**config.mk**
```make
export PLATFORM = asap7
export DESIGN_NAME = fft_bitrev_buffer
export DESIGN_NICKNAME = d
export VERILOG_FILES = /design/src/rtl/fft_bitrev_buffer.sv
export SDC_FILE = /design/constraint.sdc
export NUM_CORES = 1
export LEC_CHECK = 0
export BUFFER_PORTS_ARGS = -buffer_cell BUFx4_ASAP7_75t_R
export CAP_MARGIN = 20
export CELL_PAD_IN_SITES_DETAIL_PLACEMENT = 1
export CELL_PAD_IN_SITES_GLOBAL_PLACEMENT = 2
export CORE_MARGIN = 2.5
export CORE_UTILIZATION = 43
export CORNER = BC
export DETAILED_ROUTE_END_ITERATION = 12
export PLACE_DENSITY_LB_ADDON = 0.25
export REMOVE_ABC_BUFFERS = 1
export SYNTH_ARGS = -nofsm -noshare
export SYNTH_HDL_FRONTEND = slang
export SYNTH_SLANG_ARGS = --single-unit
```
**constraint.sdc**
```tcl
# times in ps, capacitances in fF
create_clock -name clk -period 240 [get_ports clk]
set_clock_uncertainty 5 [all_clocks]
set_input_delay 12 -clock clk [delete_from_list [all_inputs] [get_ports clk]]
set_output_delay 12 -clock clk [all_outputs]
set_load 10 [all_outputs]
```
**src/rtl/fft_bitrev_buffer.sv**
```systemverilog
// fft_bitrev_buffer: ping-pong reorder of bit-reversed FFT frames into natural order; FFT_BITREV_FRAME_CHECK_EN adds s_last/frame_err.
// Latency: first output one clk after a frame's last input. Backpressure: s_ready drops only with both banks full; m_data holds while m_ready=0.

package fft_pkg;
    localparam int DATA_WIDTH = 16;
endpackage

module fft_bitrev_buffer #(
    parameter int N_LOG2     = 4,
    parameter int DATA_WIDTH = fft_pkg::DATA_WIDTH
) (
    input  logic                    clk,
    input  logic                    rst,
`ifdef FFT_BITREV_FRAME_CHECK_EN
    input  logic                    s_last,
    output logic                    frame_err,
`endif
    input  logic                    s_valid,
    output logic                    s_ready,
    input  logic [2*DATA_WIDTH-1:0] s_data,
    output logic                    m_valid,
    input  logic                    m_ready,
    output logic [2*DATA_WIDTH-1:0] m_data,
    output logic                    m_last
);

    localparam int N = 1 << N_LOG2;
    localparam logic [N_LOG2-1:0] LAST_IDX = N_LOG2'(N - 1);

    typedef struct packed {
        logic [DATA_WIDTH-1:0] re;
        logic [DATA_WIDTH-1:0] im;
    } complex_t;

    function automatic logic [N_LOG2-1:0] bitrev(input logic [N_LOG2-1:0] idx);
        logic [N_LOG2-1:0] res;
        for (int k = 0; k < N_LOG2; k++) begin
            res[k] = idx[N_LOG2-1-k];
        end
        return res;
    endfunction

    complex_t          r_bank0 [N];
    complex_t          r_bank1 [N];

    logic              r_wr_sel;
    logic [N_LOG2-1:0] r_wr_cnt;
    logic              r_rd_sel;
    logic [N_LOG2-1:0] r_rd_cnt;
    logic [1:0]        r_full;
    logic              r_m_valid;
    logic              r_m_last;
    complex_t          r_m_data;

    logic              w_wr_fire;
    logic              w_wr_wrap;
    logic              w_load;
    logic              w_rd_wrap;
    logic [N_LOG2-1:0] w_rd_addr;
    complex_t          w_rd_word;
    logic [1:0]        w_full_set;
    logic [1:0]        w_full_clr;

    assign s_ready   = ~r_full[r_wr_sel];
    assign w_wr_fire = s_valid & s_ready;
    assign w_wr_wrap = (r_wr_cnt == LAST_IDX);

    // The output register is free when empty or being drained this cycle.
    assign w_load    = r_full[r_rd_sel] & (~r_m_valid | m_ready);
    assign w_rd_wrap = (r_rd_cnt == LAST_IDX);
    assign w_rd_addr = bitrev(r_rd_cnt);
    assign w_rd_word = r_rd_sel ? r_bank1[w_rd_addr] : r_bank0[w_rd_addr];

    always_comb begin
        w_full_set = 2'b00;
        w_full_clr = 2'b00;
        if (w_wr_fire && w_wr_wrap) begin
            w_full_set[r_wr_sel] = 1'b1;
        end
        if (w_load && w_rd_wrap) begin
            w_full_clr[r_rd_sel] = 1'b1;
        end
    end

    // Sample storage carries no reset; stale contents are fenced off by r_full.
    always_ff @(posedge clk) begin
        if (w_wr_fire) begin
            if (r_wr_sel) begin
                r_bank1[r_wr_cnt] <= complex_t'(s_data);
            end else begin
                r_bank0[r_wr_cnt] <= complex_t'(s_data);
            end
        end
    end

    always_ff @(posedge clk or posedge rst) begin
        if (rst) begin
            r_wr_sel <= 1'b0;
            r_wr_cnt <= '0;
        end else if (w_wr_fire) begin
            r_wr_cnt <= r_wr_cnt + N_LOG2'(1);
            if (w_wr_wrap) begin
                r_wr_sel <= ~r_wr_sel;
            end
        end
    end

    // Set and clear always address different banks, so both apply together.
    always_ff @(posedge clk or posedge rst) begin
        if (rst) begin
            r_full <= 2'b00;
        end else begin
            r_full <= (r_full | w_full_set) & ~w_full_clr;
        end
    end

    always_ff @(posedge clk or posedge rst) begin
        if (rst) begin
            r_rd_sel  <= 1'b0;
            r_rd_cnt  <= '0;
            r_m_valid <= 1'b0;
            r_m_last  <= 1'b0;
            r_m_data  <= '0;
        end else if (w_load) begin
            r_m_data  <= w_rd_word;
            r_m_valid <= 1'b1;
            r_m_last  <= w_rd_wrap;
            r_rd_cnt  <= r_rd_cnt + N_LOG2'(1);
            if (w_rd_wrap) begin
                r_rd_sel <= ~r_rd_sel;
            end
        end else if (r_m_valid && m_ready) begin
            r_m_valid <= 1'b0;
            r_m_last  <= 1'b0;
        end
    end

    assign m_valid = r_m_valid;
    assign m_last  = r_m_last;
    assign m_data  = r_m_data;

`ifdef FFT_BITREV_FRAME_CHECK_EN
    logic r_frame_err;

    always_ff @(posedge clk or posedge rst) begin
        if (rst) begin
            r_frame_err <= 1'b0;
        end else if (w_wr_fire && (s_last != w_wr_wrap)) begin
            r_frame_err <= 1'b1;
        end
    end

    assign frame_err = r_frame_err;
`endif

endmodule
```
Word-level counts from Yosys, hierarchy flattened
Memory sizes are Yosys's and may differ from the RTL's.
Cells that the tools add are included.

cells by class
  add/sub/neg operators = 2
  order comparisons = 4
  equal/unequal tests = 2
  multiplexer cells = 20
  bitwise logic cells = 10
  reductions and logical operators = 8

operators with widths
  kind                                                                   count
  32-bit two-way mux                                                     1
  1-bit two-way mux                                                      15
  4-bit by 1-bit adder with 4-bit output (second input constant)         2
  4-bit == test (second input constant)                                  2
  1-bit logical AND                                                      5
  1-bit by 2-bit < comparator with 1-bit output (second input constant)  2
  2-bit two-way mux                                                      2
  1-bit inverter                                                         4
  2-bit AND reduction                                                    2
  1-bit AND                                                              2
  2-bit AND                                                              1
  1-bit demux with 1-bit select                                          2
  1-bit >= comparator (second input constant)                            2
  2-bit inverter                                                         1
  2-bit bitwise OR                                                       1
  2-bit nonzero test                                                     1
  1-bit bitwise OR                                                       1

word-level totals
  flip-flop bits (word level) = 46
  RAM bits = 1024
  input bits = 36
  output and inout bits = 35
  logic and storage cells = 57
  memories kept = 2

memories
  memory   depth  width  read ports  clocked after Yosys merged registers in  write ports  RTL line  text
  r_bank0  16     32     1           0                                        1            43        complex_t r_bank0 [N];
  r_bank1  16     32     1           0                                        1            44        complex_t r_bank1 [N];

Longest topological paths before layout
  depth in word-level cells = 8
  depth in mapped cells = 9

Worst setup path before layout
Ideal clock, no wire load.

  path type = register to register
  start point = register r_wr_cnt[0]
  end point = memory r_bank1[10][20] (netlist name)
  data arrival time = 203.9 ps
  data required time = 219.9 ps
  path slack = 16.0 ps
  stages on the path, launching flop included = 9
  path buffers = 3
  clock period less this slack = 224.0 ps
  cell sequence = DFFASRHQNx1 > INVx1 > OR5x1 > BUFx6f > OR3x1 > BUFx6f > BUFx12f > NAND2x1 > OA21x2

RTL lines
  element                 RTL line  text
  start, declared         47        logic [N_LOG2-1:0] r_wr_cnt;
  start signal, assigned  101       r_wr_cnt <= r_wr_cnt + N_LOG2'(1);
  end, declared           44

Straight into the memory's write port.

Final worst setup path
  start point = register r_rd_cnt[3]
  end point = register r_m_data (netlist bit m_data[13])

between the ends
  longest elaborated chain between the ends = 2
  elaborated cells between the ends (all ways) = 3

RTL lines
  element                                       RTL line  text
  start, declared                               49        logic [N_LOG2-1:0] r_rd_cnt;
  start signal, assigned                        128       r_rd_cnt <= r_rd_cnt + N_LOG2'(1);
  memory 16 x 32 bit, on equally long branches  n/a
  32-bit two-way mux (*)                        72        assign w_rd_word = r_rd_sel ? r_bank1[w_rd_addr] : r_bank0[w_rd_addr];
  end signal, assigned                          125       r_m_data <= w_rd_word;
  end, declared                                 53        complex_t r_m_data;

Mark *: on every way between the ends. The rest lies on a longest branch, timed or not.
A chain may end at the register's enable or synchronous reset.

==> results.cfg <==
[run_status]
status = finished, violations left
violations = setup timing

[synthesis]
yosys.area.top_type_share = 0.4206
syn_inst = 5456
yosys_warnings = 1
synthArstFlopShare = 0.04299
yosys_register_bits = 1070
dominantRegCellSynth = DFFHQNx1
synthDistinctLibCells = 38
synth_area_um2 = 710.0
yosysSeqAreaShare = 0.4451
synth.avg_cell_area_um2 = 0.1301
synth_top_cell_by_area = DFFHQNx1
synth.area.top_cells = DFFHQNx1 42%, AO21x1 14%, NOR2x1 12%

[critical_path]
reg2reg_to = m_data[13]
startpoint = r_rd_cnt[3]
crit_path_end_kind = flip-flop
reg2reg_depth = 7
start_kind = flip-flop
cp.required_ps = 311
endpoint = m_data[13]
cp_max_fo = 39
r2r-start = r_rd_cnt[3]
critPathKind = flip-flop to flip-flop
arrival_ps = 328
reg2reg_slack_ps = -17

[pwr]
leakage_nw = 476.5
switching_share = 0.3394
power_density_nw_per_um2 = 48890
power.share.combinational = 0.447
p_clk_frac = 0.144
p_seq_frac = 0.409
vdd_ir_drop_max_mv = 15.13
p_int_mw = 24.74
power.net_switching_mw = 12.71

[route]
drt_iter0_markers = 975
wl_per_cell_um = 3.014
vias = 48020
firstDrtPassIters = 4
wirelength_um = 18000
drc = 0
vias_per_cell = 8.040
ant_nets = 0

[final_layout]
fin_util = 0.4695
antenna_cells = 0
drive_gt1_frac = 0.2489
syn_to_final_growth_pct = 7.871
final_area_um2 = 765.9
stdcell_count = 5973
nets = 5591
fillers = 10130

[die]
coreArea_um2 = 1631
dieHeight_um = 45.63
start_util = 0.4352
ios = 71
fp.dieArea_um2 = 2082
rows = 149
die_w_um = 45.63

[clock_tree]
path_clk_slew_ps = 15
cts.sinks = 1070
cts-root-buf = BUFx8
insertion_delay_ps = 87
htreeDepth = 2
numCtsBuffers = 57
cts_tree = done
clock_path_buffers = 3

[place]
gp_congestion = 0.5716
dp_cells = 5703
place_area_um2 = 722.9
port_buffers = 70
dp_hpwl_um = 11730
post-place-ws_ps = 0.4541

[sta]
fin_setup_tns_ps = -248.5
fin_crit_sh = 1.072
maxSlewHeadroom = 0.6067
fmax_mhz = 3889
min_period_ps = 257.2
finalHoldViolations = 0
timing.final.setup_violations = 38
fin_ws_ps = -17.17
rsz0062_at_grt = true
slew_viol_final = 0
worst_pin_slew_ps = 125.9

[global_route]
grt_max_degree = 65
grt_overflow = 0
grt_pass1_wl_um = 26220
grt_use_total = 0.09970
grt_pass1_vias = 42900

[min_path]
min_from = s_data[25]
hp-class = input port to flip-flop

[job]
cap_viol_max_count = 0
==> registers in the layout, summed over array words and instances (netlist names) <==
name	cells
m_data	32
m_last	1
m_valid	1
r_bank0	512
r_bank1	512
r_full	2
r_rd_cnt	4
r_rd_sel	1
r_wr_cnt	4
r_wr_sel	1
==> logic make-up (layout without fill, tap and decap cells) <==
group | Yosys count | in the layout | share of synthesized area
buffers and inverters | 845 | 944 | 0.07822
AND/OR/NAND/NOR | 1749 | 1749 | 0.2178
AO/OA/AOI/OAI | 1784 | 1784 | 0.2572
flip-flops | 1070 | 1070 | 0.4451
other | 1 | 46 | 0.00006160
XOR/XNOR | 7 | 7 | 0.001581
==> layer usage <==
| layer | vias up | global-route usage | wire length (um) |
|---|---|---|---|
| M7 | - | 0 | 0 |
| M6 | 0 | 0 | 0 |
| M5 | 0 | 0.01263 | 270 |
| M4 | 177 | 0.01153 | 1127 |
| M3 | 1937 | 0.2040 | 8678 |
| M2 | 27660 | 0.2531 | 7924 |
| M1 | 18240 | - | - |
==> per-stage QoR <==
stage / hold WS (ps) / total power, mW
global route: 2.877 / 38.63
floorplan: 10.58 / 26.34
global placement: 34.71 / 31.65
detailed placement: 35.10 / 31.75
CTS: 0.1938 / 37.24
finish: 7.382 / 37.45
==> power groups by stage <==
stage	clock network [mW]	registers (mW)	logic [mW]
after floorplan	0	15.4	10.9
after global placement	0	15.6	16.1
after detailed placement	0	15.6	16.2
after CTS	5.44	15.3	16.5
after global routing	5.62	15.5	17.5
final	5.38	15.3	16.8
==> repair_timing <==
action                                  CTS  global route
pin swaps                                 0            21
hold buffers                            145             0
setup buffers                             7            11
resized for setup                         8            59
setup endpoints to repair                12            94
endpoints found under the hold margin  1082             0
cloned                                    0             4
==> worst max-delay path: stages (launching register included) <==
cell and delay, ps:
DFFASRHQNx1 49, BUFx6f 22, INVx8 15, BUFx12f 20, OA211x2 46, OA21x2 17
OR4x1 24, OA211x2 22
==> cell type report <==
type	count	area, um^2	area share
Multi-Input combinational cell	3540	340.4	0.4445
Tie cell	46	2.012	0.002627
Sequential cell	1070	316.0	0.4126
Timing Repair Buffer	516	56.38	0.07361
Clock buffer	88	24.20	0.03160
Tap cell	373	10.88	0.01420
Clock inverter	16	1.545	0.002018
Inverter	324	14.42	0.01883
==> worst min path at each step <==
stage / end / slack, ps / cells after the start
after floorplan: r_bank0[11][10] / 11 / 1
after CTS: r_bank1[0][4] / 0.2 / 5
final: r_bank1[2][25] / 7 / 5
after global placement: m_data[2] / 35 / 2
after global routing: r_bank0[6][31] / 3 / 5
after detailed placement: m_data[2] / 35 / 2
==> cell usage in the layout, fill, tap and decap left out, types with 33 or more instances in the layout <==
cell type and count:
BUFx6f 105, AND3x1 47, AOI22x1 34, OA211x2 289, BUFx2 151, OR4x1 33, TIEHIx1 46, OAI21x1 112
DFFHQNx1 1024, NOR2x1 943, BUFx16f 53, AO21x1 1135, AND2x2 142, BUFx4 70, DFFASRHQNx1 46, OR2x2 112
INVx1 317, BUFx3 161, OR3x1 71, OA21x2 115, NAND2x1 358
==> synth_stat cells, drive strengths merged (6+ instances only) <==
| cell type | count |
|---|---|
| AO21 | 1135 |
| OR3 | 72 |
| AND2 | 154 |
| INV | 324 |
| DFFASRHQN | 46 |
| OA21 | 115 |
| NOR2 | 948 |
| XNOR2 | 7 |
| BUF | 521 |
| AOI22 | 34 |
| AOI221 | 31 |
| OR4 | 34 |
| AND3 | 58 |
| DFFHQN | 1024 |
| OA211 | 289 |
| AND5 | 6 |
| NAND2 | 359 |
| OR2 | 112 |
| OAI21 | 112 |
| AO222 | 31 |
| AO211 | 31 |
(Power assumes the default switching activity.)
